**src/rtl/seq_gen.sv**
```systemverilog
// seq_gen: candidate-sequence generator for the LABS energy search.
// Enumerates a contiguous range of N-bit sequences starting at i_base and
// streams each one, together with its mask and offset, over a valid/ready
// handshake into the downstream energy-calculation stage.
//
// Optional feature macro: SEQ_GEN_SYM_SKIP_EN
//   defined   : complement symmetry is exploited, the index runs modulo
//               2^(N-1) so bit N-1 of o_seq is always 0.
//   undefined : the index runs modulo 2^N (full space).
module seq_gen #(
  parameter int SEQ_WIDTH = 30,
  parameter int CNT_WIDTH = 32
) (
  input  logic                 clk,
  input  logic                 rst,
  input  logic                 i_start,
  input  logic                 i_abort,
  input  logic [6:0]           i_len,
  input  logic [SEQ_WIDTH-1:0] i_base,
  input  logic [CNT_WIDTH-1:0] i_count,
  input  logic                 i_ready,
  output logic [SEQ_WIDTH-1:0] o_seq,
  output logic [SEQ_WIDTH-1:0] o_mask,
  output logic [6:0]           o_offset,
  output logic                 o_valid,
  output logic                 o_busy,
  output logic                 o_done,
  output logic                 o_err,
  output logic [CNT_WIDTH-1:0] o_issued
);

  localparam logic [6:0]           SEQ_W7   = 7'(SEQ_WIDTH);
  localparam logic [SEQ_WIDTH-1:0] ALL_ONES = {SEQ_WIDTH{1'b1}};
  localparam logic [SEQ_WIDTH-1:0] ONE_W    = {{(SEQ_WIDTH-1){1'b0}}, 1'b1};
  localparam logic [CNT_WIDTH-1:0] ONE_C    = {{(CNT_WIDTH-1){1'b0}}, 1'b1};
  localparam logic [CNT_WIDTH-1:0] ZERO_C   = {CNT_WIDTH{1'b0}};

  typedef enum logic [1:0] {
    ST_IDLE = 2'd0,
    ST_RUN  = 2'd1,
    ST_DONE = 2'd2
  } state_t;

  // (1<<len)-1 for a legal length; len == SEQ_WIDTH gives all ones.
  function automatic logic [SEQ_WIDTH-1:0] len_mask(input logic [6:0] len);
    return ALL_ONES >> (SEQ_W7 - len);
  endfunction

  // Mask applied to the running index: 2^M-1 where M is N or N-1.
  // With symmetry skipping and N=1 the shift equals SEQ_WIDTH, giving 0.
  function automatic logic [SEQ_WIDTH-1:0] index_mask(input logic [6:0] len);
`ifdef SEQ_GEN_SYM_SKIP_EN
    return ALL_ONES >> (SEQ_W7 - len + 7'd1);
`else
    return len_mask(len);
`endif
  endfunction

  // A length is usable only in 1..SEQ_WIDTH.
  function automatic logic len_legal(input logic [6:0] len);
    return (len != 7'd0) && (len <= SEQ_W7);
  endfunction

  state_t                 state_r;
  logic [SEQ_WIDTH-1:0]   idx_mask_r;
  logic [CNT_WIDTH-1:0]   remaining_r;

  logic                   start_legal_s;
  logic [SEQ_WIDTH-1:0]   start_mask_s;
  logic [SEQ_WIDTH-1:0]   start_idx_mask_s;
  logic [6:0]             start_offset_s;
  logic [SEQ_WIDTH-1:0]   next_idx_s;
  logic                   handshake_s;
  logic                   last_word_s;

  // Next-value helpers for the start decode and the running index.
  always_comb begin
    start_legal_s    = len_legal(i_len);
    start_mask_s     = len_mask(i_len);
    start_idx_mask_s = index_mask(i_len);
    start_offset_s   = SEQ_W7 - i_len;
    next_idx_s       = (o_seq + ONE_W) & idx_mask_r;
    handshake_s      = o_valid & i_ready;
    last_word_s      = (remaining_r == ONE_C);
  end

  // Control FSM; every output is a register updated here.
  always_ff @(posedge clk or negedge rst) begin
    if (!rst) begin
      state_r     <= ST_IDLE;
      idx_mask_r  <= {SEQ_WIDTH{1'b0}};
      remaining_r <= ZERO_C;
      o_seq       <= {SEQ_WIDTH{1'b0}};
      o_mask      <= {SEQ_WIDTH{1'b0}};
      o_offset    <= 7'd0;
      o_valid     <= 1'b0;
      o_busy      <= 1'b0;
      o_done      <= 1'b0;
      o_err       <= 1'b0;
      o_issued    <= ZERO_C;
    end else begin
      // single-cycle pulses fall back to 0 unless re-asserted below
      o_done <= 1'b0;
      o_err  <= 1'b0;
      if (i_abort) begin
        // abort wins over start and handshake; o_issued is kept
        state_r <= ST_IDLE;
        o_valid <= 1'b0;
        o_busy  <= 1'b0;
      end else begin
        case (state_r)
          ST_IDLE: begin
            if (i_start) begin
              if (start_legal_s) begin
                o_mask      <= start_mask_s;
                o_offset    <= start_offset_s;
                idx_mask_r  <= start_idx_mask_s;
                o_seq       <= i_base & start_idx_mask_s;
                remaining_r <= i_count;
                o_issued    <= ZERO_C;
                if (i_count == ZERO_C) begin
                  state_r <= ST_DONE;
                  o_done  <= 1'b1;
                end else begin
                  state_r <= ST_RUN;
                  o_valid <= 1'b1;
                  o_busy  <= 1'b1;
                end
              end else begin
                o_err <= 1'b1;
              end
            end else begin
              state_r <= ST_IDLE;
            end
          end
          ST_RUN: begin
            if (handshake_s) begin
              o_seq       <= next_idx_s;
              remaining_r <= remaining_r - ONE_C;
              o_issued    <= o_issued + ONE_C;
              if (last_word_s) begin
                state_r <= ST_DONE;
                o_valid <= 1'b0;
                o_busy  <= 1'b0;
                o_done  <= 1'b1;
              end else begin
                state_r <= ST_RUN;
              end
            end else begin
              state_r <= ST_RUN;
            end
          end
          ST_DONE: begin
            state_r <= ST_IDLE;
          end
          default: begin
            state_r <= ST_IDLE;
            o_valid <= 1'b0;
            o_busy  <= 1'b0;
          end
        endcase
      end
    end
  end

endmodule

```
**config.mk**
```make
export PLATFORM = ihp-sg13g2
export DESIGN_NAME = seq_gen
export DESIGN_NICKNAME = d
export VERILOG_FILES = /design/src/rtl/seq_gen.sv
export SDC_FILE = /design/constraint.sdc
export NUM_CORES = 1
export LEC_CHECK = 0
export ABC_CLOCK_PERIOD_IN_PS = 4550
export BUFFER_PORTS_ARGS = -buffer_cell sg13g2_buf_2
export CORE_MARGIN = 24
export CORE_UTILIZATION = 45
export CTS_CLUSTER_DIAMETER = 120
export DETAILED_ROUTE_END_ITERATION = 16
export PLACE_DENSITY = 0.79
export RECOVER_POWER = 50
export SYNTH_ARGS = -nofsm -noshare
export SYNTH_HDL_FRONTEND = slang
export SYNTH_SLANG_ARGS = --single-unit
```
**constraint.sdc**
```tcl
create_clock -name clk -period 4.55 [get_ports clk]
set_clock_uncertainty 0.1 [all_clocks]
set_input_delay 0.455 -clock clk [delete_from_list [all_inputs] [get_ports clk]]
set_output_delay 0.455 -clock clk [all_outputs]
set_load 0.03 [all_outputs]
```
Word-level counts from Yosys, hierarchy flattened
Index checks and enable logic that the tools add are counted.
{"block": "word_totals", "reg_bits": 136, "wordCells": 77, "input_bits": 74, "out_inout_bits": 103}
{"block": "op_classes", "bitwise": 4, "n_lt_le_gt_ge": 1, "shifts": 1, "reduce_logical": 8, "add_sub_neg": 4, "muxes": 37, "n_eq_ne": 13}
{"operator": "32-bit two-way mux", "n": 6}
{"operator": "32-bit case mux with 2 select lines", "n": 2}
{"operator": "30-bit two-way mux", "n": 3}
{"operator": "30-bit AND", "n": 2}
{"operator": "30-bit case mux with 2 select lines", "n": 1}
{"operator": "32-bit by 1-bit adder with 32-bit output (second input constant)", "n": 1}
{"operator": "32-bit by 1-bit equality test with 1-bit output (second input constant)", "n": 1}
{"operator": "32-bit zero test", "n": 1}
{"operator": "32-bit by 1-bit subtractor with 32-bit output (second input constant)", "n": 1}
{"operator": "30-bit by 1-bit adder with 30-bit output (second input constant)", "n": 1}
{"operator": "30-bit by 7-bit right shift with 30-bit output (first input constant)", "n": 1}
{"operator": "1-bit two-way mux", "n": 16}
{"operator": "3-bit inequality test (second input constant)", "n": 5}
{"operator": "2-bit two-way mux", "n": 6}
{"operator": "2-bit inequality test (second input constant)", "n": 4}
{"operator": "7-bit by 5-bit less-or-equal comparator with 1-bit output (second input constant)", "n": 1}
{"operator": "7-bit nonzero test", "n": 1}
{"operator": "5-bit by 7-bit subtractor with 7-bit output (first input constant)", "n": 1}
{"operator": "6-bit AND reduction", "n": 1}
{"operator": "5-bit AND reduction", "n": 1}
{"operator": "4-bit inequality test (second input constant)", "n": 1}
{"operator": "2-bit case mux with 2 select lines", "n": 1}
{"operator": "4-bit AND reduction", "n": 1}
{"operator": "1-bit case mux with 3 select lines", "n": 1}
{"operator": "other kinds (8)", "n": 8}

Depth between registers and ports, before layout
Gate-level depths: netlist of the first run.
{"block": "logic_depth", "word_depth": 6, "ltp_mapped": 11, "depth_no_buf": 6}

Least setup slack after synthesis of the first run
OpenSTA, ideal clock, no wires.
{"block": "synth_timing", "path_kind": "input -> register", "start": "input i_len[0]", "end": "register o_issued[18]", "arrival_ps": 1569, "path_stages": 11, "setup_time_ps": 122, "path_slack_ps": 2759, "cell_sequence": "buf_2 -> and4_1 -> buf_4 -> a221oi_1 -> buf_4 -> a21o_1 -> buf_4 -> buf_4 -> nand3_1 -> xor2_1 -> nor2_1"}
{"block": "synth_between", "elab_chain_len": 4}
{"element": "from (decl)", "line_no": "18", "source": "input logic [6:0] i_len,"}
{"element": "7-bit by 5-bit less-or-equal comparator with 1-bit output or 7-bit nonzero test (tied branches)", "line_no": "61", "source": "return (len != 7'd0) && (len <= SEQ_W7);"}
{"element": "1-bit logical AND *", "line_no": "61"}
{"element": "2-bit inequality test (no line) *"}
{"element": "5-bit AND reduction (no line) *"}
{"element": "to (signal assigned)", "line_no": "140", "source": "o_issued <= o_issued + ONE_C;"}
{"element": "to (decl)", "line_no": "29", "source": "output logic [CNT_WIDTH-1:0] o_issued"}
Mark *: on every way between the ends. The rest lies on a longest branch, timed or not.
A chain may end at the register's enable or synchronous reset.

Worst setup path in the final report of the first run
{"block": "layout_timing", "start": "input i_len[4]", "end": "register o_issued[12]"}
The elaborated chain is that of the path after synthesis.

==> flow_summary.yaml, run 1 <==
outcome:
  status: "complete, but fails checks"
  violations: "fanout limit"
layout:
  layout_commonest_cell: "buf_1"
  fin_nets: 1286
  syn2layout_area_growth_pct: 20.2
  n_antenna_cell: 0
  finalNonFillerCells: 1218
  drive_above_1_share_pct: 12.3
  layout_common_cells: "buf_1 (176), dfrbpq_1 (136), o21ai_1 (124)"
  utilization_pct: 56.0
  final_cell_area_um2: 17500
cts:
  insertion_delay_ns: 0.37
  clock-sinks: 136
  clkSlewWorstSetupHoldPaths_ns: 0.02
  cts_made_buffers: 49
  cts_setup_buffers: 0
  cts-root-buf: "buf_8"
  cts-htree-levels: 5
  cts_tree: "built"
  cts_hold_buf: 0
  cts_resized: 0
  cts_max_path_buffers: 3
setup_path:
  critPathSlowestCell: "a221oi_1"
  crit_fanout: 7
  worstSetupEndpointType: "flip-flop"
  crit_arrival_ns: 2.44
  path_cells: "buf_1 -> buf_1 -> nor3_1 -> a221oi_1 -> buf_1 -> a21o_1 -> buf_1 -> buf_1 -> buf_1 -> nand4_1 -> xor2_1 -> nor2_1"
  cp_num_buf_inv: 6
  worst_path_most_repeated_cell: "buf_1"
  critPathTopFamily: "buffers and inverters"
  start_kind: "input port"
  max_stage_delay_ns: 0.29
  path_class: "input port to flip-flop"
  required_ns: 4.69
yosys:
  ys_ff_latch: 136
  syn-instance-count: 974
  synth_xor_area_share_pct: 2.20
  synthMuxAreaShare_pct: 2.00
  syn-num-nets: 1048
  synthTopCellsByArea: "dfrbpq_1 (46%), o21ai_1 (7.7%), nand2_1 (4.5%)"
  yosysUniqueCellTypes: 32
  yosys.area.top_type: "dfrbpq_1"
  synth_area_um2: 14500
  synth_compound_area_share_pct: 16.9
  synth.avg_cell_area_um2: 14.9
  yosysWarnings: 1
  yosys.area_share.simple_pct: 26.9
  seq_area_frac_synth_pct: 45.8
  synth_comb_area_leader: "simple AND/OR/NAND/NOR gates"
  synthDominantCellAreaShare_pct: 45.8
die:
  taps: 0
  io_pins: 177
  die_h_um: 228
  initial_core_util_pct: 46.6
  die-area_um2: 51900
  core_area_um2: 31200
  rows: 46
  die_width_um: 228
global_route:
  grt_first_pass_wirelength_um: 57000
  antenna_found_initial: 0
  grt_pass1_vias: 8051
  grt.total_usage_pct: 9.57
  grt.overflow.total: 0
  grt_max_degree: 17
timing:
  tns_ns: 0
  rsz0062_at_grt: "false"
  fin_crit_sh_pct: 50.6
  finalCriticalPeriod_ns: 2.30
  worst_pin_slew_ns: 0.535
  report.final.hold_viol_count: 0
  whs_ns: 0.159
  drv_slew: 0
  setup_viol: 0
  max_slew_margin_pct: 78.7
  drv_fanout: 1
  fmax_ghz: 0.435
power_and_ir_drop:
  vdd.ir_drop.worst_v: 0.00376
  power_density_nw_per_um2: 222
  leakagePower_nw: 951
detailed_routing:
  route.detailed.drc: 0
  drtPass1Iterations: 5
  num_vias: 8111
  wl_per_cell_um: 31.0
  final_antenna_net_count: 0
  vias_per_cell: 6.66
  drt-metal2-wl_um: 19100
  drt_iter0_markers: 475
  wl_metal3_um: 17200
  wl_metal4_um: 1450
  wl_um: 37800
place:
  place_congestion: 0.574
  place.port_buffers: 176
  dp.cells: 1161
  dpl.hpwl_um: 30000
  dpl-instance-area_um2: 16100
flow_run:
  drv_cap: 0
hold_path:
  hold_class: "input port to flip-flop"
[layout make-up]
type                            count  area (um^2)
Clock buffer                       49         1500
Clock inverter                      8         43.5
Fill cell                        1775        13700
Inverter                           40          218
Multi-Input combinational cell    721         6970
Sequential cell                   136         6660
Timing Repair Buffer              264         2080
[per-stage QoR]
stage,total power [mW],setup slack (ns)
after floorplan,2.22,2.76
after global placement,2.40,2.08
after detailed placement,2.41,1.96
after CTS,3.90,2.32
after global routing,4.01,2.07
final,3.88,2.25
[sequential cells by signal (all words and copies together), names as in the netlist]
name,count
o_busy,1
remaining_r,32
idx_mask_r,30
o_err,1
state_r,2
o_offset,7
o_done,1
o_issued,32
o_seq,30
[worst min-delay path, delay by kind of cell]
family                 cells  cell delay, ns
buffers and inverters      1            0.06
AND/OR/NAND/NOR            2            0.07
[final timing paths]
check / to / cells past startpoint / slack [ns] / start
max: o_issued[12] / 12 / 2.25 / i_len[4]
min reg2reg: o_offset[5] / 1 / 0.17 / o_offset[5]
min in group asynchronous: o_issued[15] / 1 / 0.31 / rst
max in group asynchronous: remaining_r[25] / 5 / 2.97 / rst
max reg2reg: o_seq[25] / 7 / 2.33 / o_seq[0]
min: o_seq[1] / 3 / 0.16 / i_base[1]
[logic make-up (layout without fill, tap and decap cells)]
kind of cell              Yosys count  count (layout)
AOI/OAI and AO/OA                 252             252
xor gates and xnor gates           22              22
buffers and inverters             117             361
DFF                               136             136
muxes                              16              16
and+or+nand+nor                   431             431
[power by group]
part           internal, mW  switching [mW]
sequential             1.84           0.111
combinational         0.148           0.286
clock                  1.05           0.446
[layer usage]
| layer | track usage (%) | vias up | part of all wire (%) |
|---|---|---|---|
| Metal5 | 0 | - | 0.072 |
| Metal2 | 23.4 | 3819 | 50 |
| Metal1 | - | 4020 | - |
| Metal4 | 0.144 | 2 | 3.8 |
| Metal3 | 15.6 | 270 | 46 |
[cells in the mapped netlist]
cell type / n
dfrbpq_1: 136
o21ai_1: 124
nand2_1: 90
nor2_1: 84
a21oi_1: 69
nand3_1: 59
buf_1: 41
inv_1: 40
and2_1: 39
nand4_1: 33
nor3_1: 32
a22oi_1: 29
buf_2: 28
a21o_1: 25
nor2b_1: 19
nor4_1: 17
mux2_1: 16
nand2b_1: 11
or2_1: 11
xnor2_1: 11
xor2_1: 11
and4_1: 9
and3_1: 7
nor4_2: 7
buf_4: 6
a221oi_1: 5
nand3b_1: 4
nor3_2: 4
buf_8: 2
nor2_2: 2
or3_1: 2
or4_1: 1
(Power assumes the default switching activity.)
==> run 2, diff against run 1 <==
Settings changed: ABC_CLOCK_PERIOD_IN_PS 4550 to 2400.
Clock period 4.55 ns to 2.4 ns, I/O delays scaled along.
==> run 2 against run 1 <==
Die area did not move; critical path type is now flip-flop to flip-flop; critical path depth down 5; clock-buffer cell count unchanged; the flow still finishes with violations (fanout limit); final cell count up 2.5%; sequential share of layout area decreased by 1.2 points; via count increased by 3.0%; sequential power rose by 90%; global-route usage up 0.17 points.
==> flow_summary.yaml, run 2 (synthesis results as in run 1) <==
cts:
  cts-root-buf: "buf_8"
  cts_max_path_buffers: 3
  cts_resized: 0
  cts_tree: "built"
  clock-sinks: 136
  clkSlewWorstSetupHoldPaths_ns: 0.03
  cts-htree-levels: 5
  insertion_delay_ns: 0.37
  cts_made_buffers: 49
  cts_setup_buffers: 0
  cts_hold_buf: 22
setup_path:
  crit_fanout: 7
  start_kind: "flip-flop"
  crit_arrival_ns: 2.26
  path_cells: "and3_1 -> nand4_1 -> nor4_1 -> buf_1 -> a21oi_1 -> o21ai_1 -> o21ai_1"
  worstSetupEndpointType: "flip-flop"
  worst_path_most_repeated_cell: "o21ai_1"
  max_stage_delay_ns: 0.51
  rrSetupSlack_ns: 0.28
  critPathSlowestCell: "nor4_1"
  path_class: "flip-flop to flip-flop"
  required_ns: 2.55
timing:
  setup_viol: 0
  whs_ns: 0.0222
  drv_slew: 0
  max_slew_margin_pct: 81.2
  fin_crit_sh_pct: 88.1
  worst_slack_ns: 0.285
  drv_fanout: 1
  fmax_ghz: 0.473
  rsz0062_at_grt: "false"
  report.final.hold_viol_count: 0
  finalCriticalPeriod_ns: 2.12
  worst_pin_slew_ns: 0.472
  tns_ns: 0
layout:
  n_antenna_cell: 0
  syn2layout_area_growth_pct: 24.0
  reg.largest.list: "o_issued: 32 flops, remaining_r: 32 flops"
  fin_nets: 1316
  layout_common_cells: "buf_1 (143), dfrbpq_1 (136), buf_2 (125)"
  drive_above_1_share_pct: 15.3
  final_cell_area_um2: 18000
  layout_commonest_cell: "buf_1"
global_route:
  grt_max_degree: 17
  grt_first_pass_wirelength_um: 58000
  antenna_found_initial: 0
  grt_pass1_vias: 8105
  grt.overflow.total: 0
  grt.total_usage_pct: 9.74
place:
  place_congestion: 0.571
  dp_slack_ns: 0.311
  place.port_buffers: 176
  dpl.hpwl_um: 30200
  dpl-instance-area_um2: 16200
outcome:
  violations: "fanout limit"
  status: "complete, but fails checks"
detailed_routing:
  wl_per_cell_um: 30.8
  final_antenna_net_count: 0
  num_vias: 8351
  drtPass1Iterations: 4
  vias_per_cell: 6.69
  route.detailed.drc: 0
  drt_iter0_markers: 666
  wl_um: 38500
die:
  die_h_um: 228
  initial_core_util_pct: 46.6
  core_area_um2: 31200
  rows: 46
  die-area_um2: 51900
  taps: 0
  die_width_um: 228
  io_pins: 177
power_and_ir_drop:
  power_density_nw_per_um2: 410
  vdd.ir_drop.worst_v: 0.00985
  leakagePower_nw: 938
flow_run:
  drv_cap: 0
hold_path:
  hold_class: "input port to flip-flop"
==> run 2: stage by stage <==
| step | power [mW] | util (%) | std cells |
|---|---|---|---|
| CTS | 7.43 | 58.1 | 1248 |
| finish | 7.40 | 57.8 | 1248 |
| floorplan | 4.21 | - | 974 |
| global placement | 4.56 | 51.9 | 1169 |
| global route | 7.64 | 57.8 | 1248 |
| detailed placement | 4.58 | 51.9 | 1169 |
==> run 2: final cells by class <==
type,count,area (um^2)
Fill cell,1699,13200
Multi-Input combinational cell,721,6970
Sequential cell,136,6660
Timing Repair Buffer,294,2630
Clock buffer,49,1500
Inverter,40,218
Clock inverter,8,43.5
==> run 2: power breakdown <==
part,total [mW],internal (mW),switching (mW)
combinational,0.866,0.313,0.553
clock,2.83,1.98,0.849
sequential,3.70,3.50,0.205
==> run 2: path summary, 6_finish.rpt <==
path / startpoint / end / cells after the start
min in group asynchronous: rst / o_issued[10] / 2
hold / removal: i_base[24] / o_seq[24] / 3
hold reg to reg: o_offset[5] / o_offset[5] / 1
max in group asynchronous: rst / o_issued[24] / 4
setup reg to reg: o_seq[0] / o_seq[25] / 7
setup / recovery: o_seq[0] / o_seq[25] / 7
==> run 2: metal layers <==
metal / wire length [um] / track usage, %
Metal2: 19100 / 24.2
Metal3: 17400 / 15.5
Metal4: 1920 / 0.246
Metal5: 3 / 0
==> run 2: critical path: cells and delay by family (launching register included) <==
family          cells  cell delay [ns]
buf+inv             1             0.26
compound gates      3             0.28
flops               1             0.25
simple gates        3             1.12
